$ cat config.mk
export PLATFORM = ihp-sg13g2
export DESIGN_NAME = branch_predict_unit
export DESIGN_NICKNAME = d
export VERILOG_FILES = /design/src/rtl/branch_pkg.sv /design/src/rtl/branch_bht.sv /design/src/rtl/branch_predict_unit.sv
export SDC_FILE = /design/constraint.sdc
export NUM_CORES = 1
export LEC_CHECK = 0
export BUFFER_PORTS_ARGS = -buffer_cell sg13g2_buf_4
export CAP_MARGIN = 20
export CORE_MARGIN = 20
export CORE_UTILIZATION = 55
export CTS_CLUSTER_SIZE = 6
export DETAILED_ROUTE_END_ITERATION = 7
export HOLD_SLACK_MARGIN = 0.15
export PLACE_DENSITY = 0.8
export SLEW_MARGIN = 20
export SYNTH_ARGS = -nofsm -noshare
export SYNTH_HDL_FRONTEND = slang
export SYNTH_HIERARCHICAL = 1
export SYNTH_SLANG_ARGS = --single-unit
export TNS_END_PERCENT = 20
$ cat constraint.sdc
create_clock -name clk -period 1.6 [get_ports clk]
set_input_delay 0.16 -clock clk [delete_from_list [all_inputs] [get_ports clk]]
set_output_delay 0.16 -clock clk [all_outputs]
set_load 0.02 [all_outputs]
$ cat src/rtl/branch_pkg.sv
// Shared types and helpers for the branch predict unit: condition codes,
// flag bit positions and the condition evaluator used at resolution time.
package branch_pkg;

    typedef enum logic [2:0] {
        NE     = 3'b000,
        EQ     = 3'b001,
        GT     = 3'b010,
        LT     = 3'b011,
        GTE    = 3'b100,
        LTE    = 3'b101,
        OVFL   = 3'b110,
        UNCOND = 3'b111
    } cond_t;

    localparam int FLAG_N = 2;
    localparam int FLAG_V = 1;
    localparam int FLAG_Z = 0;

    // Resolve a condition code against an [N,V,Z] flag vector.
    function automatic logic cond_eval(input cond_t cond, input logic [2:0] flags);
        logic n;
        logic v;
        logic z;
        logic result;
        n = flags[FLAG_N];
        v = flags[FLAG_V];
        z = flags[FLAG_Z];
        case (cond)
            NE:      result = ~z;
            EQ:      result = z;
            GT:      result = ~z & ~n;
            LT:      result = n;
            GTE:     result = z | ~n;
            LTE:     result = n | z;
            OVFL:    result = v;
            UNCOND:  result = 1'b1;
            default: result = 1'b0;
        endcase
        return result;
    endfunction

endpackage

$ cat src/rtl/branch_bht.sv
// Bimodal branch history table: an array of saturating counters with one
// combinational read port (prediction) and one synchronous update port
// (resolution). Reads see the pre-update value on a same-index collision.
module branch_bht #(
    parameter int BHT_DEPTH = 16,
    parameter int CTR_W     = 2,
    localparam int IDX_W    = $clog2(BHT_DEPTH)
) (
    input  logic             clk,
    input  logic             rst_n,
    input  logic [IDX_W-1:0] rd_idx,
    output logic             rd_taken,
    input  logic             wr_en,
    input  logic [IDX_W-1:0] wr_idx,
    input  logic             wr_taken
);

    localparam logic [CTR_W-1:0] CTR_INIT = {1'b0, {(CTR_W-1){1'b1}}};
    localparam logic [CTR_W-1:0] CTR_MAX  = {CTR_W{1'b1}};
    localparam logic [CTR_W-1:0] CTR_MIN  = {CTR_W{1'b0}};
    localparam logic [CTR_W-1:0] CTR_ONE  = {{(CTR_W-1){1'b0}}, 1'b1};

    logic [CTR_W-1:0] ctr_r [BHT_DEPTH];
    logic [CTR_W-1:0] wr_cur_s;
    logic [CTR_W-1:0] wr_next_s;

    // Prediction is the counter MSB; the array is read directly so a
    // concurrent update only becomes visible after the clock edge.
    assign rd_taken = ctr_r[rd_idx][CTR_W-1];

    // Saturating increment/decrement of the addressed counter.
    always_comb begin
        wr_cur_s  = ctr_r[wr_idx];
        wr_next_s = wr_cur_s;
        if (wr_taken) begin
            if (wr_cur_s != CTR_MAX) begin
                wr_next_s = wr_cur_s + CTR_ONE;
            end else begin
                wr_next_s = wr_cur_s;
            end
        end else begin
            if (wr_cur_s != CTR_MIN) begin
                wr_next_s = wr_cur_s - CTR_ONE;
            end else begin
                wr_next_s = wr_cur_s;
            end
        end
    end

    // Counter array: all entries start weakly-not-taken.
    always_ff @(posedge clk or negedge rst_n) begin
        if (!rst_n) begin
            for (int i = 0; i < BHT_DEPTH; i++) begin
                ctr_r[i] <= CTR_INIT;
            end
        end else if (wr_en) begin
            ctr_r[wr_idx] <= wr_next_s;
        end
    end

endmodule

$ cat src/rtl/branch_predict_unit.sv
// Branch predict unit: architectural [N,V,Z] flag register, one-cycle
// registered branch resolution with flag forwarding, and a bimodal BHT for
// fetch-stage prediction with misprediction flagging.
// Optional feature macro: BRANCH_STATS_EN adds saturating branch and
// mispredict counters (stat_branches, stat_mispredicts).
module branch_predict_unit
    import branch_pkg::*;
#(
    parameter int PC_W      = 16,
    parameter int BHT_DEPTH = 16,
    parameter int CTR_W     = 2
) (
    input  logic            clk,
    input  logic            rst_n,
    input  logic            flag_we,
    input  logic [2:0]      flag_in,
    output logic [2:0]      flag_q,
    input  logic [PC_W-1:0] pred_pc,
    output logic            pred_taken,
    input  logic            res_valid,
    input  logic [PC_W-1:0] res_pc,
    input  logic [2:0]      res_cond,
    input  logic            res_pred_taken,
    output logic            out_valid,
    output logic            out_taken,
    output logic            mispredict
`ifdef BRANCH_STATS_EN
    ,
    output logic [15:0]     stat_branches,
    output logic [15:0]     stat_mispredicts
`endif
);

    localparam int IDX_W = $clog2(BHT_DEPTH);

    logic [IDX_W-1:0] pred_idx_s;
    logic [IDX_W-1:0] res_idx_s;
    logic [2:0]       eval_flags_s;
    cond_t            cond_s;
    logic             taken_s;
    logic             bht_upd_s;
    logic             unused_pc_bits;

    // Halfword-aligned instructions: bit 0 never distinguishes branches.
    assign pred_idx_s = pred_pc[IDX_W:1];
    assign res_idx_s  = res_pc[IDX_W:1];
    assign unused_pc_bits = ^{pred_pc[PC_W-1:IDX_W+1], pred_pc[0],
                              res_pc[PC_W-1:IDX_W+1], res_pc[0]};

    assign cond_s = cond_t'(res_cond);

    // Pick forwarded flags when execute writes and resolves in one cycle.
    always_comb begin
        eval_flags_s = flag_q;
        if (flag_we && res_valid) begin
            eval_flags_s = flag_in;
        end else begin
            eval_flags_s = flag_q;
        end
    end

    assign taken_s   = cond_eval(cond_s, eval_flags_s);
    // Unconditional branches carry no direction information for the BHT.
    assign bht_upd_s = res_valid && (cond_s != UNCOND);

    branch_bht #(
        .BHT_DEPTH (BHT_DEPTH),
        .CTR_W     (CTR_W)
    ) u_bht (
        .clk      (clk),
        .rst_n    (rst_n),
        .rd_idx   (pred_idx_s),
        .rd_taken (pred_taken),
        .wr_en    (bht_upd_s),
        .wr_idx   (res_idx_s),
        .wr_taken (taken_s)
    );

    // Architectural flag register.
    always_ff @(posedge clk or negedge rst_n) begin
        if (!rst_n) begin
            flag_q <= 3'b000;
        end else if (flag_we) begin
            flag_q <= flag_in;
        end
    end

    // Registered resolution result; idle cycles clear all three outputs.
    always_ff @(posedge clk or negedge rst_n) begin
        if (!rst_n) begin
            out_valid  <= 1'b0;
            out_taken  <= 1'b0;
            mispredict <= 1'b0;
        end else if (res_valid) begin
            out_valid  <= 1'b1;
            out_taken  <= taken_s;
            mispredict <= taken_s ^ res_pred_taken;
        end else begin
            out_valid  <= 1'b0;
            out_taken  <= 1'b0;
            mispredict <= 1'b0;
        end
    end

`ifdef BRANCH_STATS_EN
    // Saturating event counters driven by the registered result.
    always_ff @(posedge clk or negedge rst_n) begin
        if (!rst_n) begin
            stat_branches    <= 16'h0000;
            stat_mispredicts <= 16'h0000;
        end else begin
            if (out_valid && (stat_branches != 16'hFFFF)) begin
                stat_branches <= stat_branches + 16'h0001;
            end
            if (mispredict && (stat_mispredicts != 16'hFFFF)) begin
                stat_mispredicts <= stat_mispredicts + 16'h0001;
            end
        end
    end
`endif

endmodule

$ cat ihp-sg13g2_excerpts/config.mk
# Excerpt of ihp-sg13g2/config.mk
# The design's config.mk overrides what is set with ?=.
export DONT_USE_CELLS += \
sg13g2_lgcp_1 \
sg13g2_sighold \
sg13g2_slgcp_1 \
sg13g2_dfrbp_2
export MIN_ROUTING_LAYER    ?= Metal2
export MAX_ROUTING_LAYER    ?= Metal5
$ cat ihp-sg13g2_excerpts/tech.lef
# Excerpt of ihp-sg13g2/lef/sg13g2_tech.lef
LAYER Metal1
  TYPE ROUTING ;
  DIRECTION HORIZONTAL ;
  PITCH 0.42 ;
  WIDTH 0.16 ;
END Metal1
LAYER Metal2
  TYPE ROUTING ;
  DIRECTION VERTICAL ;
  PITCH 0.48 ;
  WIDTH 0.20 ;
END Metal2
LAYER Metal3
  TYPE ROUTING ;
  DIRECTION HORIZONTAL ;
  PITCH 0.42 ;
  WIDTH 0.20 ;
END Metal3
LAYER Metal4
  TYPE ROUTING ;
  DIRECTION VERTICAL ;
  PITCH 0.48 ;
  WIDTH 0.20 ;
END Metal4
LAYER Metal5
  TYPE ROUTING ;
  DIRECTION HORIZONTAL ;
  PITCH 0.42 ;
  WIDTH 0.20 ;
END Metal5
# Excerpt of ihp-sg13g2/lef/sg13g2_stdcell.lef
SITE CoreSite
  CLASS CORE ;
  SIZE 0.48 BY 3.78 ;
END CoreSite
$ cat ihp-sg13g2_excerpts/setRC.tcl
# Excerpt of ihp-sg13g2/setRC.tcl
# Resistance in kohm and capacitance in pF, per um of wire. Final timing uses extracted values instead.
set_layer_rc -layer Metal2 -resistance 2.53519E-03 -capacitance 1.69121E-04
set_layer_rc -layer Metal3 -resistance 1.54329E-03 -capacitance 1.82832E-04
set_layer_rc -layer Metal4 -resistance 6.31424E-04 -capacitance 1.66454E-04
set_layer_rc -layer Metal5 -resistance 6.84051E-04 -capacitance 8.57431E-05
set_wire_rc -signal -resistance 2.07259E-03 -capacitance 1.73072E-04
set_wire_rc -clock -resistance 2.48603E-03 -capacitance 1.44812E-04
$ cat ihp-sg13g2_excerpts/cells.lib
/* Parts of the Liberty data used for synthesis and timing (excerpt, values as in the source).
   Cells: for some kinds of gate, the type with the most instances after synthesis of run 1. It also
   covers part of the worst setup path after layout of run 1. Delay tables are given for some arcs
   of that path, cut to the rows and columns near its slews and loads. Of an arc's conditions, only
   those that set its delay on the path are kept. The other tables are samples, cut to their first
   index points. Everything else is left out. */
/* ihp-sg13g2/lib/sg13g2_stdcell_typ_1p20V_25C.lib */
library (sg13g2_stdcell_typ_1p20V_25C) {
  delay_model : table_lookup;
  capacitive_load_unit (1,pf);
  leakage_power_unit : "1pW";
  time_unit : "1ns";
  voltage_unit : "1V";
  nom_temperature : 25;
  nom_voltage : 1.2;
  operating_conditions (sg13g2_stdcell_typ_1p20V_25C) {
    process : 1;
    temperature : 25;
    voltage : 1.2;
  }
  power_lut_template (POWER_7x7ds1) {
    variable_1 : input_transition_time;
    variable_2 : total_output_net_capacitance;
  }
  lu_table_template (TIMING_DELAY_7x7ds1) {
    variable_1 : input_net_transition;
    variable_2 : total_output_net_capacitance;
  }
  power_lut_template (passive_POWER_7x1ds1) {
    variable_1 : input_transition_time;
  }
  cell (sg13g2_a21oi_2) {
    area : 14.5152;
    pin (Y) {
      direction : "output";
      function : "!((A1*A2)+B1)";
      timing () {
        related_pin : "B1";
        timing_sense : negative_unate;
        timing_type : combinational;
        when : "(A1 * !A2)";
        cell_fall (TIMING_DELAY_7x7ds1) {
          index_1 ("0.0966, 0.174");
          index_2 ("0.001, 0.0468, 0.078");
          values ( \
            "0.0394624, 0.119988, 0.157618", \
            "0.0497939, 0.154382, 0.198627" \
          );
        }
      }
    }
    pin (A1) {
      direction : "input";
      capacitance : 0.00581304;
    }
    pin (A2) {
      direction : "input";
      capacitance : 0.00608028;
    }
    pin (B1) {
      direction : "input";
      capacitance : 0.00564011;
    }
  }
  cell (sg13g2_and2_1) {
    area : 9.072;
    pin (X) {
      direction : "output";
      function : "(A*B)";
      timing () {
        related_pin : "A";
        timing_sense : positive_unate;
        timing_type : combinational;
        cell_rise (TIMING_DELAY_7x7ds1) {
          index_1 ("0.0186, 0.0966");
          index_2 ("0.0234, 0.039");
          values ( \
            "0.135082, 0.178785", \
            "0.168245, 0.211872" \
          );
        }
      }
    }
    pin (A) {
      direction : "input";
      capacitance : 0.00254256;
    }
    pin (B) {
      direction : "input";
      capacitance : 0.00253612;
    }
  }
  cell (sg13g2_buf_4) {
    area : 14.5152;
    pin (X) {
      direction : "output";
      function : "A";
      timing () {
        related_pin : "A";
        timing_sense : positive_unate;
        timing_type : combinational;
        cell_fall (TIMING_DELAY_7x7ds1) {
          index_1 ("0.0186, 0.0966");
          index_2 ("0.001, 0.0936, 0.156");
          values ( \
            "0.0624446, 0.126646, 0.162059", \
            "0.0998451, 0.165055, 0.200625" \
          );
        }
      }
    }
    pin (A) {
      direction : "input";
      capacitance : 0.00370215;
    }
  }
  cell (sg13g2_dfrbpq_1) {
    area : 48.9888;
    cell_leakage_power : 510.516;
    pin (Q) {
      direction : "output";
      function : "IQ";
    }
    pin (CLK) {
      direction : "input";
      capacitance : 0.00276968;
      internal_power () {
        rise_power (passive_POWER_7x1ds1) {
          index_1 ("0.0186, 0.0966");
          values ( \
            "0.0110468, 0.0106605" \
          );
        }
      }
    }
    pin (D) {
      direction : "input";
      capacitance : 0.00141962;
    }
    pin (RESET_B) {
      direction : "input";
      capacitance : 0.00508666;
    }
    ff (IQ,IQN) {
      clear : "RESET_B'";
      clocked_on : "CLK";
      next_state : "D";
    }
  }
  cell (sg13g2_mux2_1) {
    area : 18.144;
    cell_leakage_power : 246.339;
    pin (X) {
      direction : "output";
      function : "(!S*A0)+(S*A1)";
      internal_power () {
        related_pin : "S";
        rise_power (POWER_7x7ds1) {
          index_1 ("0.0186, 0.0966, 0.174");
          index_2 ("0.001, 0.0234, 0.039");
          values ( \
            "0.00907677, 0.00945737, 0.00948487", \
            "0.00898543, 0.00934673, 0.00940513", \
            "0.00895423, 0.00924473, 0.00930633" \
          );
        }
      }
    }
    pin (A0) {
      direction : "input";
      capacitance : 0.00278055;
    }
    pin (A1) {
      direction : "input";
      capacitance : 0.00288461;
    }
    pin (S) {
      direction : "input";
      capacitance : 0.00505031;
    }
  }
  cell (sg13g2_mux4_1) {
    area : 38.1024;
    pin (X) {
      direction : "output";
      function : "(A0*(!S0*!S1))+(A1*(S0*!S1))+(A2*(!S0*S1))+(A3*(S0*S1))";
      timing () {
        related_pin : "A2";
        timing_sense : positive_unate;
        timing_type : combinational;
        cell_fall (TIMING_DELAY_7x7ds1) {
          index_1 ("0.0186, 0.0966");
          index_2 ("0.001, 0.0234");
          values ( \
            "0.169884, 0.250933", \
            "0.201829, 0.282889" \
          );
        }
      }
    }
    pin (A0) {
      direction : "input";
      capacitance : 0.0027824;
    }
    pin (A1) {
      direction : "input";
      capacitance : 0.00275974;
    }
    pin (A2) {
      direction : "input";
      capacitance : 0.00278105;
    }
    pin (A3) {
      direction : "input";
      capacitance : 0.00284281;
    }
    pin (S0) {
      direction : "input";
      capacitance : 0.00824878;
    }
    pin (S1) {
      direction : "input";
      capacitance : 0.00501805;
    }
  }
  cell (sg13g2_nor2_1) {
    area : 7.2576;
    cell_leakage_power : 82.9235;
    pin (Y) {
      direction : "output";
      function : "!(A+B)";
    }
    pin (A) {
      direction : "input";
      capacitance : 0.00304068;
    }
    pin (B) {
      direction : "input";
      capacitance : 0.00291906;
    }
  }
  cell (sg13g2_o21ai_1) {
    area : 9.072;
    pin (Y) {
      direction : "output";
      function : "!((A1+A2)*B1)";
      timing () {
        related_pin : "A1";
        timing_sense : negative_unate;
        timing_type : combinational;
        cell_rise (TIMING_DELAY_7x7ds1) {
          index_1 ("0.0966, 0.174");
          index_2 ("0.001, 0.0234");
          values ( \
            "0.0953483, 0.256032", \
            "0.113884, 0.283765" \
          );
        }
      }
    }
    pin (A1) {
      direction : "input";
      capacitance : 0.00337155;
    }
    pin (A2) {
      direction : "input";
      capacitance : 0.0033406;
    }
    pin (B1) {
      direction : "input";
      capacitance : 0.00320963;
    }
  }
}
* Cells and area after synthesis of run 1, for the excerpt's cell types *
cells by type
  cell type         count  area of all instances (µm²)
  dfrbpq_1          38     1861.6
  mux2_1            38     689.5
  mux4_1            15     571.5
  nor2_1            15     108.9
  and2_1            5      45.4
  a21oi_2           3      43.5
  o21ai_1           3      27.2
  other types (14)  33     420.9
  total             150    3768.5

* Worst setup path after layout of run 1, arc by arc *
With extracted wires. A load is pins plus wire; the timer also models wire resistance, so a delay can differ from the table's value at that load.

start of the path
  kind = input-to-reg
  arrival at the input port = 0.1600 ns

arcs
  cell type      arc       transitions   input wire delay (ns)  slew at the input (ns)  load (pF)  arc delay (ns)  arrival at the output (ns)
  dlygate4sd3_1  A -> X    fall -> fall  0.0001                 0.0001                  0.0068     0.3688          0.5289
  buf_4          A -> X    fall -> fall  0.0001                 0.0472                  0.0159     0.0865          0.6155
  nand2b_1       A_N -> Y  fall -> fall  0.0002                 0.0274                  0.0036     0.0777          0.6933
  mux4_1         A2 -> X   fall -> fall  0.0000                 0.0365                  0.0035     0.1862          0.8795
  a221oi_1       A2 -> Y   fall -> rise  0.0000                 0.0394                  0.0066     0.1771          1.0566
  a21oi_2        B1 -> Y   rise -> fall  0.0000                 0.1522                  0.0387     0.1268          1.1834
  o21ai_1        A1 -> Y   fall -> rise  0.0008                 0.1323                  0.0029     0.1180          1.3023
  and2_1         A -> X    rise -> rise  0.0000                 0.0758                  0.0320     0.1831          1.4854
  mux2_1         A1 -> X   rise -> rise  0.0004                 0.1370                  0.0037     0.1275          1.6133

at the end point
  arrival = 1.6133 ns
  required time = 1.7077 ns
  path slack = 0.0944 ns

==> reports/qor.csv, run 1 <==
stage,metric,value,unit
clock_tree,clock-sinks,38,
job,maxCapViolations,0,
detailed_routing,wire_per_inst,31.22,um
die,rows,21,
die,num_io_pins,50,
sta,max_freq,0.6642,GHz
sta,slew_viol_final,0,
clock_tree,cts_buffers,9,
worst_setup_path,end_kind,flip-flop,
logic_synthesis,yosysTopAreaCell,dfrbpq_1,
die,nWellTaps,0,
clock_tree,cts_root_buffer,buf_4,
power_and_ir_drop,pwr-share-clk,0.131,
detailed_routing,drc,0,
min_path,hold_path.class,input port to flip-flop,
placement,port_buffers,25,
sta,fin_crit,1506,ps
power_and_ir_drop,combPwrFrac,0.238,
worst_setup_path,worstPathMaxFanout,8,
die,die_w,122.8,um
worst_setup_path,slowest_delay,370,ps
clock_tree,cts_htree_levels,3,
sta,setup_viol,0,
clock_tree,path_clk_slew,40,ps
logic_synthesis,syn_area,3769,um2
global_route,grt_remaining_overflow,0,
finish,final_cell_mix,"mux2_1, dfrbpq_1, buf_4, mux4_1, nor2_1",
finish,insertedDiodeCount,0,
power_and_ir_drop,switching_power,670.8,uW
detailed_routing,dr.pass1.iters,4,
global_route,grt_max_degree,9,
logic_synthesis,synth.distinct_cells,21,
power_and_ir_drop,power_density,734.7,nW/um2
power_and_ir_drop,irDropWorstVdd,14.02,mV
finish,finish.utilization,0.6603,
sta,relSlewSlack,0.9096,
sta,finalHoldViolCount,0,
sta,fin_hold_ws,209.2,ps
die,initial_core_util,0.5750,
worst_setup_path,cp.arrival,1610,ps
sta,fanout_violations,0,
power_and_ir_drop,p_int,2508,uW
run_status,status,finished clean,
worst_setup_path,path_cells,dlygate4sd3_1 -> buf_4 -> nand2b_1 -> mux4_1 -> a221oi_1 -> a21oi_2 -> o21ai_1 -> and2_1 -> mux2_1,
finish,final_nets,238,
worst_setup_path,critPathKind,input port to flip-flop,
clock_tree,cts_tree,built,
placement,dpl.hpwl,4767,um
worst_setup_path,r2r_slack,250,ps
detailed_routing,drtIter0Drc,84,
finish,multiInputGateArea,1773,um2
logic_synthesis,synth_warnings,4,
clock_tree,clk_path_buf_depth,2,
sta,grt_setup_unrepaired,no,
logic_synthesis,ys_seq_area_frac,0.4940,
finish,layout-drive-gt1-share,0.2359,
die,die_area,15070,um2
die,die_y,122.8,um
worst_setup_path,slowest_stage,dlygate4sd3_1,
global_route,first_global_vias,1465,
logic_synthesis,synthesis.nets,193,
sta,post-route-period-util,0.9410,
worst_setup_path,cp-start-kind,input port,
finish,nFillCells,278,
worst_setup_path,crit_buf_inv,2,
finish,register_area,1862,um2
global_route,antenna_found_initial,0,
sta,setup_tns,0,ps
detailed_routing,wl,6088,um
detailed_routing,post_drt_via_cell_ratio,7.174,
clock_tree,clk_latency,230,ps
finish,area_delta_synth_final,14.83,%
power_and_ir_drop,swShare,0.2110,
sta,fin_skew,4.113,ps
clock_tree,cts_setup_buffers,0,
global_route,grtUsageTotal,0.05693,
sta,tightest_slew,226.8,ps
detailed_routing,num_vias,1399,
global_route,grt_pass1_wl,9396,um
power_and_ir_drop,pwr-share-seq,0.631,
worst_setup_path,cp_top_family,buffers and inverters,
die,core,6554,um2
placement,place.gp.congestion,0.5337,
logic_synthesis,ys_seq_elements,38,
power_and_ir_drop,p_leak,0.1747,uW
logic_synthesis,syn_inst,150,
logic_synthesis,synth_top_area_frac,0.4940,
logic_synthesis,syn_area_per_cell,25.12,um2
worst_setup_path,worstPathRequired,1710,ps
logic_synthesis,synth.area.top_cells,"dfrbpq_1, mux2_1, mux4_1, nor2_1, mux2_2",
detailed_routing,ant_nets,0,
-- worst min-delay path, delay by kind of cell --
kind          cells  cell delay (ps)
buf+inv           1               70
mux               1              100
simple gates      1               70
-- power groups by stage --
stage                     clock network (uW)  logic (uW)  registers, uW
after floorplan                            0         641           1960
after global placement                     0         719           2000
after detailed placement                   0         748           2020
after CTS                                427         758           2010
after global routing                     465         817           2030
final                                    416         758           2010
-- registers in the layout, summed over array words and instances (netlist names) --
name / flops
out_valid: 1
out_taken: 1
mispredict: 1
flag_q: 3
u_bht/ctr_r: 32
-- synthesized netlist by cell type (all sizes together) --
| cell type | number |
|---|---|
| or3 | 1 |
| nand2b | 5 |
| mux4 | 15 |
| inv | 1 |
| nand2 | 6 |
| nand3 | 2 |
| nor2b | 2 |
| nor3 | 4 |
| o21ai | 3 |
| and2 | 5 |
| nor2 | 15 |
| dfrbpq | 38 |
| a221oi | 1 |
| nand3b | 1 |
| buf | 6 |
| a21oi | 3 |
| mux2 | 42 |
-- layout make-up --
type,count,area share
clock buffer,9,0.03019
clock inverter,2,0.002516
inverter,1,0.001258
multi-input combinational,105,0.4096
sequential,38,0.4302
timing repair buffer,40,0.1262
-- through the flow --
step | total power, uW | instances | instance area (um2) | setup slack [ps]
5_1_grt | 3316 | 195 | 4327 | 1.138
3_5_place_dp | 2763 | 177 | 4070 | 135.1
3_3_place_gp | 2721 | 177 | 4070 | 171.9
2_1_floorplan | 2602 | 150 | 3769 | 332.3
4_1_cts | 3190 | 193 | 4293 | 72.96
6_report | 3179 | 195 | 4327 | 94.38
-- final timing paths --
| check | cells past startpoint | end | from |
|---|---|---|---|
| max in group asynchronous | 4 | mispredict | rst_n |
| min in group asynchronous | 2 | u_bht/ctr_r[0] | rst_n |
| worst min register to register | 1 | u_bht/ctr_r[24] | u_bht/ctr_r[24] |
| worst min-delay path | 3 | mispredict | res_valid |
| worst max register to register | 7 | u_bht/ctr_r[26] | flag_q[2] |
| worst max-delay path | 9 | u_bht/ctr_r[26] | flag_in[0] |
-- timing repair --
item                                    4_1_cts  5_1_grt
hold endpoints to repair                     10        4
gates resized for setup                       0        1
hold buffers                                  5        2
endpoints found under the setup margin        0        8
-- kinds of logic after synthesis --
family | after synthesis | share of synthesized area
mux | 57 | 0.3558
simple gates | 41 | 0.09148
flops | 38 | 0.4940
compound gates | 7 | 0.02263
buf+inv | 7 | 0.03611
-- metal layers --
| layer | vias to the layer above | routed length, um | track usage |
|---|---|---|---|
| Metal1 | 696 | - | - |
| Metal2 | 669 | 3046 | 0.1388 |
| Metal5 | - | 26 | 0 |
| Metal4 | 2 | 142 | 0.001545 |
| Metal3 | 32 | 2872 | 0.09322 |
No activity file was read; power rests on OpenSTA's default activity.
==> inputs of run 2 (changes only) <==
--- a/config.mk
+++ b/config.mk
@@ -5,14 +5,15 @@
 export SDC_FILE = /design/constraint.sdc
 export NUM_CORES = 1
 export LEC_CHECK = 0
+export ABC_AREA = 1
 export BUFFER_PORTS_ARGS = -buffer_cell sg13g2_buf_4
 export CAP_MARGIN = 20
 export CORE_MARGIN = 20
-export CORE_UTILIZATION = 55
+export CORE_UTILIZATION = 56
 export CTS_CLUSTER_SIZE = 6
 export DETAILED_ROUTE_END_ITERATION = 7
 export HOLD_SLACK_MARGIN = 0.15
-export PLACE_DENSITY = 0.8
+export PLACE_DENSITY = 0.79
 export SLEW_MARGIN = 20
 export SYNTH_ARGS = -nofsm -noshare
 export SYNTH_HDL_FRONTEND = slang
==> run 2 against run 1 <==
Against the previous run: register-to-register slack worse by 100 ps; critical path depth up 6; clock power up 2%; count of clock-buffer cells in the layout unchanged; flip-flop and latch count unchanged; synthesized cell count up 130%; core utilization up 3.8 points; cell area up 18%.
==> reports/qor.csv, run 2 <==
stage,metric,value,unit,change
run_status,status,finished clean,,
detailed_routing,drc,0,,unchanged
finish,final_cell_mix,"nand2_1, inv_1, nand3_1, dfrbpq_1, nor2_1",,
worst_setup_path,slowest_stage,dfrbpq_1,,
finish,fin_cells,410,,+110%
clock_tree,clk_latency,230,ps,about the same
detailed_routing,wire_per_inst,20.74,um,-34%
die,num_io_pins,50,,unchanged
detailed_routing,ant_nets,0,,unchanged
clock_tree,cts_root_buffer,buf_4,,
logic_synthesis,syn_inst,351,,+130%
logic_synthesis,ys_seq_area_frac,0.4268,,-0.06718
power_and_ir_drop,power_density,520.7,nW/um2,-29%
power_and_ir_drop,pwr-share-seq,0.637,,+0.006
power_and_ir_drop,p_leak,0.1640,uW,-6.1%
clock_tree,cts_setup_buffers,0,,unchanged
clock_tree,cts_htree_levels,3,,unchanged
worst_setup_path,worstPathRequired,1710,ps,about the same
logic_synthesis,synth.area.top_cells,"dfrbpq_1, nand2_1, nand3_1, inv_1, nor2_1",,
power_and_ir_drop,combPwrFrac,0.203,,-0.035
logic_synthesis,yosysTopAreaCell,dfrbpq_1,,
sta,fanout_violations,0,,unchanged
logic_synthesis,synth_warnings,4,,unchanged
power_and_ir_drop,swShare,0.2316,,+0.02063
clock_tree,clock-sinks,38,,unchanged
sta,finalHoldViolCount,0,,unchanged
finish,insertedDiodeCount,0,,unchanged
die,rows,22,,+4.8%
global_route,antenna_found_initial,0,,unchanged
detailed_routing,dr.pass1.iters,4,,unchanged
placement,place.gp.congestion,0.4976,,-6.8%
sta,tightest_slew,241.3,ps,+14.52 ps
logic_synthesis,synth_most_common_cell,nand2_1,,
clock_tree,clk_path_buf_depth,2,,unchanged
logic_synthesis,synth_top_area_frac,0.4268,,-0.06718
die,nWellTaps,0,,unchanged
finish,reg.largest.list,"u_bht/ctr_r: 32 flops, flag_q: 3 flops",,
placement,port_buffers,25,,unchanged
finish,regMostFlops,u_bht/ctr_r,,
job,maxCapViolations,0,,unchanged
sta,worst_slack,145.6,ps,+51.17 ps
worst_setup_path,cp.arrival,1570,ps,-40 ps
placement,dpl.hpwl,6457,um,+35%
global_route,grt_remaining_overflow,0,,unchanged
detailed_routing,post_drt_via_cell_ratio,5.544,,-23%
finish,area_delta_synth_final,16.93,%,
logic_synthesis,yosys-top-cells-count,"nand2_1, inv_1, nand3_1",,
die,core,7305,um2,+11%
sta,relSlewSlack,0.9038,,-0.005791
detailed_routing,wl,8505,um,+40%
finish,largest_reg_flops,32,,unchanged
worst_setup_path,critPathKind,flip-flop to flip-flop,,
finish,layout_commonest_cell,nand2_1,,
global_route,grtUsageTotal,0.07576,,+0.01883
placement,dp.cells,388,,+120%
sta,max_freq,0.6875,GHz,+3.5%
detailed_routing,drtIter0Drc,147,,+75%
worst_setup_path,worstPathMaxFanout,8,,unchanged
die,die_area,16450,um2,+9.1%
clock_tree,path_clk_slew,40,ps,about the same
global_route,grt_max_degree,9,,unchanged
logic_synthesis,ys.flop_type,dfrbpq_1,,
detailed_routing,num_vias,2273,,+62%
die,die_w,128.3,um,+4.5%
clock_tree,cts_hold_buf,10,,+5
die,initial_core_util,0.5971,,+0.02209
sta,fin_crit,1454,ps,-51.17 ps
worst_setup_path,end_kind,flip-flop,,
finish,layout-drive-gt1-share,0.1341,,-0.1018
logic_synthesis,synth.distinct_cells,23,,+9.5%
worst_setup_path,cp-start-kind,flip-flop,,
sta,fin_skew,3.756,ps,-0.3569 ps
power_and_ir_drop,switching_power,615.1,uW,-8.3%
power_and_ir_drop,pwr-share-clk,0.160,,+0.029
worst_setup_path,path_cells,inv_1 -> nand2_1 -> o21ai_1 -> nand2_1 -> nand2_1 -> nand2_1 -> nand2_2 -> nand2_2 -> nand2_2 -> buf_1 -> nand2_2 -> nand2_2 -> buf_1 -> nand3_1 -> nand2_1,,
power_and_ir_drop,irDropWorstVdd,5.001,mV,-64%
clock_tree,cts_buffers,9,,unchanged
finish,finish.utilization,0.6982,,+0.03791
min_path,hold_path.class,flip-flop to flip-flop,,
sta,slew_viol_final,0,,unchanged
finish,nFillCells,377,,+36%
die,die_y,128.3,um,+4.5%
clock_tree,cts_tree,built,,
worst_setup_path,slowest_delay,180,ps,-190 ps
sta,setup_viol,0,,unchanged
clock_tree,ctsResizeCount,0,,unchanged
logic_synthesis,ys_seq_elements,38,,unchanged
global_route,grt_pass1_wl,13620,um,+45%
global_route,first_global_vias,2350,,+60%
finish,final_nets,453,,+90%
sta,post-route-period-util,0.9090,,-0.03198
logic_synthesis,syn_area_per_cell,12.43,um2,-51%
placement,post-place-ws,16.45,ps,-118.6 ps
power_and_ir_drop,p_int,2041,uW,-19%
logic_synthesis,syn_area,4362,um2,+16%
logic_synthesis,synthesis.nets,394,,+100%
-- run 2: cell types whose count changed after synthesis, moves of 4 or more --
cell	delta
a21oi_1	+13
and2_1	-4
inv_1	+53
mux2_1	-38
mux4_1	-15
nand2_1	+100
nand2_2	+8
nand3_1	+48
nor2_1	+22
o21ai_1	+11
-- run 2: worst paths after layout --
check	start	to	slack (ps)	depth (start not counted)
min in group asynchronous	rst_n	flag_q[1]	520	2
hold / removal	u_bht/ctr_r[18]	u_bht/ctr_r[18]	300	2
max in group asynchronous	rst_n	u_bht/ctr_r[9]	640	4
setup / recovery	flag_q[0]	u_bht/ctr_r[27]	150	15
hold reg to reg	u_bht/ctr_r[18]	u_bht/ctr_r[18]	300	2
setup reg to reg	flag_q[0]	u_bht/ctr_r[27]	150	15
-- run 2: cells by family after synthesis --
logic type / synth area share
and+or+nand+nor: 0.4010
buffers and inverters: 0.1007
DFF: 0.4268
AOI/OAI and AO/OA: 0.06695
muxes: 0.004576
-- run 2: power by group through the flow --
stage               clock (uW)  combinational (uW)  sequential, uW
finish                     424                 539            1690
global route               479                 598            1710
CTS                        438                 533            1690
detailed placement           0                 511            1710
global placement             0                 500            1700
floorplan                    0                 353            1670
-- run 2: layout make-up --
type / count / area, um2 / share of cell area
clock buffer: 9 / 130.6 / 0.02561
sequential: 38 / 1862 / 0.3650
multi-input combinational: 250 / 2061 / 0.4041
timing repair buffer: 56 / 731.2 / 0.1434
clock inverter: 2 / 10.89 / 0.002134
inverter: 55 / 304.8 / 0.05977
-- run 2: worst max-delay path, delay by kind of cell, from the launching register on --
family / cells / cell delay [ps]
AOI/OAI and AO/OA: 1 / 90
buffers and inverters: 3 / 330
DFF: 1 / 180
and+or+nand+nor: 11 / 730
-- run 2: through the flow --
stage	TNS, ps	hold slack [ps]	area, um2	total power [uW]
6_report	0	297.0	5100	2656
5_1_grt	-32.53	293.1	5100	2787
4_1_cts	0	163.4	5084	2665
3_5_place_dp	0	279.8	4779	2221
3_3_place_gp	0	278.2	4779	2204
2_1_floorplan	0	192.2	4362	2025
-- run 2: metal layers --
layer,routed length (um),part of all wire,GRT usage,vias up
Metal1,-,-,-,1244
Metal2,4420,0.52,0.1935,959
Metal5,0,0,0,-
Metal3,3733,0.44,0.1178,70
Metal4,351,0.041,0.001164,0
==> inputs of run 3 (changes only) <==
--- a/config.mk
+++ b/config.mk
@@ -9,11 +9,11 @@
 export BUFFER_PORTS_ARGS = -buffer_cell sg13g2_buf_4
 export CAP_MARGIN = 20
 export CORE_MARGIN = 20
-export CORE_UTILIZATION = 56
+export CORE_UTILIZATION = 51
 export CTS_CLUSTER_SIZE = 6
 export DETAILED_ROUTE_END_ITERATION = 7
 export HOLD_SLACK_MARGIN = 0.15
-export PLACE_DENSITY = 0.79
+export PLACE_DENSITY = 0.76
 export SLEW_MARGIN = 20
 export SYNTH_ARGS = -nofsm -noshare
 export SYNTH_HDL_FRONTEND = slang
==> constraint.sdc (replaced) <==
create_clock -name clk -period 1.26 [get_ports clk]
set_input_delay 0.126 -clock clk [delete_from_list [all_inputs] [get_ports clk]]
set_output_delay 0.126 -clock clk [all_outputs]
set_load 0.02 [all_outputs]
==> run 3 against run 2 <==
Against the previous run: the flow now finishes with violations (setup timing); total power grew 28%; register-to-register slack lost 160 ps; via count grew 0.62%; cell area grew 2.5%; clock power grew 24%; cell count grew 3.4%; worst hold slack lost 120 ps; first-iteration DRC count grew 8.8%; combinational power grew 34%; global-route usage shrank 0.79 points; critical path type unchanged; largest cell class unchanged.
==> reports/qor.csv, run 3 (synthesized netlist as in run 2, its figures left out) <==
stage,metric,value,unit,change
run_status,status,finished with violations,,
detailed_routing,num_vias,2287,,+0.62%
finish,finish.utilization,0.6524,,-0.04581
finish,final_nets,467,,+3.1%
worst_setup_path,worstPathMaxFanout,5,,-3
sta,fin_hold_ws,175.1,ps,-121.9 ps
power_and_ir_drop,pwr-share-clk,0.155,,-0.005
global_route,grt_max_degree,9,,unchanged
sta,setup_viol,21,,+21
power_and_ir_drop,switching_power,754.2,uW,+23%
global_route,grt_remaining_overflow,0,,unchanged
clock_tree,cts_buffers,9,,unchanged
worst_setup_path,cp.arrival,1380,ps,-190 ps
clock_tree,cts_htree_levels,3,,unchanged
worst_setup_path,critPathKind,flip-flop to flip-flop,,
die,core,8012,um2,+9.7%
detailed_routing,dr.pass1.iters,4,,unchanged
sta,fin_skew,5.913,ps,+2.157 ps
placement,dpl-instance-area,4968,um2,+3.9%
worst_setup_path,crit_path_start,flag_q[0],,
sta,finalHoldViolCount,0,,unchanged
sta,setup_tns,-129.9,ps,-129.9 ps
finish,stdcell_area,5227,um2,+2.5%
finish,fin_cells,424,,+3.4%
finish,final_cell_mix,"nand2_1, inv_1, nand3_1, nor2_1, dfrbpq_1",,
power_and_ir_drop,swShare,0.2226,,-0.009030
sta,post-route-period-util,1.011,,+0.1015
placement,dpl.hpwl,6634,um,+2.7%
job,maxCapViolations,0,,unchanged
worst_setup_path,cp-start-kind,flip-flop,,
run_status,violations,setup timing,,
finish,multiInputGateArea,2065,um2,+0.18%
sta,max_freq,0.7854,GHz,+14%
worst_setup_path,r2r_slack,-10,ps,-160 ps
global_route,first_global_vias,2309,,-1.7%
die,nWellTaps,0,,unchanged
finish,reg.largest.list,"u_bht/ctr_r: 32 flops, flag_q: 3 flops",,
global_route,grtUsageTotal,0.06783,,-0.007924
worst_setup_path,r2r-start,flag_q[0],,
die,die_y,132.5,um,+3.3%
sta,worst_slack,-13.26,ps,-158.8 ps
worst_setup_path,crit_path_end,u_bht/ctr_r[11],,
die,die_area,17550,um2,+6.7%
finish,regMostFlops,u_bht/ctr_r,,
power_and_ir_drop,power_density,648.3,nW/um2,+24%
sta,relSlewSlack,0.9155,,+0.01172
sta,fanout_violations,0,,unchanged
power_and_ir_drop,pwr-share-seq,0.632,,-0.005
die,num_io_pins,50,,unchanged
global_route,grt_pass1_wl,13310,um,-2.3%
power_and_ir_drop,combPwrFrac,0.213,,+0.010
sta,slew_viol_final,0,,unchanged
detailed_routing,post_drt_via_cell_ratio,5.394,,-2.7%
sta,grt_setup_unrepaired,yes,,
finish,register_area,1863,um2,about the same
finish,largest_reg_flops,32,,unchanged
detailed_routing,ant_nets,0,,unchanged
die,rows,23,,+4.5%
finish,layout_commonest_cell,nand2_1,,
detailed_routing,wire_per_inst,19.21,um,-7.4%
clock_tree,path_clk_slew,40,ps,about the same
clock_tree,cts_tree,built,,
clock_tree,clock-sinks,38,,unchanged
clock_tree,cts_root_buffer,buf_4,,
worst_setup_path,worstPathRequired,1370,ps,-340 ps
finish,layout-drive-gt1-share,0.1557,,+0.02151
power_and_ir_drop,p_int,2634,uW,+29%
placement,place.gp.congestion,0.5048,,+1.4%
sta,tightest_slew,211.9,ps,-29.39 ps
worst_setup_path,worstReg2RegEnd,u_bht/ctr_r[11],,
detailed_routing,wl,8144,um,-4.2%
detailed_routing,drc,0,,unchanged
min_path,hold_path.class,input port to flip-flop,,
finish,insertedDiodeCount,0,,unchanged
sta,fin_crit,1273,ps,-181.2 ps
power_and_ir_drop,p_leak,0.1947,uW,+19%
die,initial_core_util,0.5444,,-0.05273
placement,dp.cells,406,,+4.6%
finish,nFillCells,466,,+24%
worst_setup_path,end_kind,flip-flop,,
clock_tree,clk_latency,220,ps,about the same
clock_tree,clk_path_buf_depth,2,,unchanged
finish,area_delta_synth_final,19.84,%,
worst_setup_path,reg2regPathDepth,14,,-1
die,die_w,132.5,um,+3.3%
detailed_routing,drtIter0Drc,160,,+8.8%
global_route,antenna_found_initial,0,,unchanged
placement,port_buffers,25,,unchanged
power_and_ir_drop,irDropWorstVdd,5.778,mV,+16%
## run 3: cell types whose count changed in the layout (fill, tap and decap cells not counted), sizes merged
cell and delta:
buf +20, dlygate4sd3 -6
## run 3: metal layers
layer	vias to the layer above	track usage	routed length (um)
Metal1	1269	-	-
Metal2	950	0.1717	4190
Metal3	66	0.1077	3605
Metal4	2	0	336
Metal5	-	0	12
## run 3: power by group through the flow
stage	sequential, uW	combinational [uW]	clock [uW]
finish	2140	722	524
CTS	2150	720	539
detailed placement	2160	696	0
floorplan	2120	448	0
global placement	2160	677	0
global route	2170	808	578
## run 3: worst max-delay path: stages, from the launching register on
cell and delay, ps:
dfrbpq_2 190, inv_2 30, nand2_2 40, o21ai_1 90, nand3_1 130, nand2_1 70, nand2_2 50, nand2_2 40
nand2_2 50, inv_2 30, nand3_1 120, buf_2 130, buf_4 90, nand3_1 40, nand2_1 40
## run 3: layout make-up
class	instances	area share
Clock buffer	9	0.02499
Clock inverter	2	0.002083
Inverter	55	0.05901
Multi-Input combinational cell	250	0.3950
Sequential cell	38	0.3565
Timing Repair Buffer	70	0.1624
## run 3: worst min path at each step
| stage | start | to | cells past startpoint |
|---|---|---|---|
| floorplan | res_valid | out_valid | 0 |
| global placement | u_bht/ctr_r[6] | u_bht/ctr_r[6] | 2 |
| detailed placement | u_bht/ctr_r[22] | u_bht/ctr_r[22] | 2 |
| CTS | flag_in[2] | flag_q[2] | 3 |
| global route | flag_in[2] | flag_q[2] | 3 |
| finish | flag_in[2] | flag_q[2] | 3 |
## run 3: per-stage QoR
step | power [uW] | worst slack (ps)
after global placement | 2837 | -86.78
after CTS | 3405 | -27.97
after floorplan | 2572 | 2.662
after global routing | 3556 | -154.4
after detailed placement | 2859 | -156.1
final | 3389 | -13.26
## run 3: repair_timing
action / CTS / global route
setup endpoints to repair: 29 / 32
hold buffers: 5 / 0
setup buffers: 2 / 0
pin swaps: 9 / 4
gates resized for setup: 5 / 2
endpoints found under the hold margin: 7 / 0
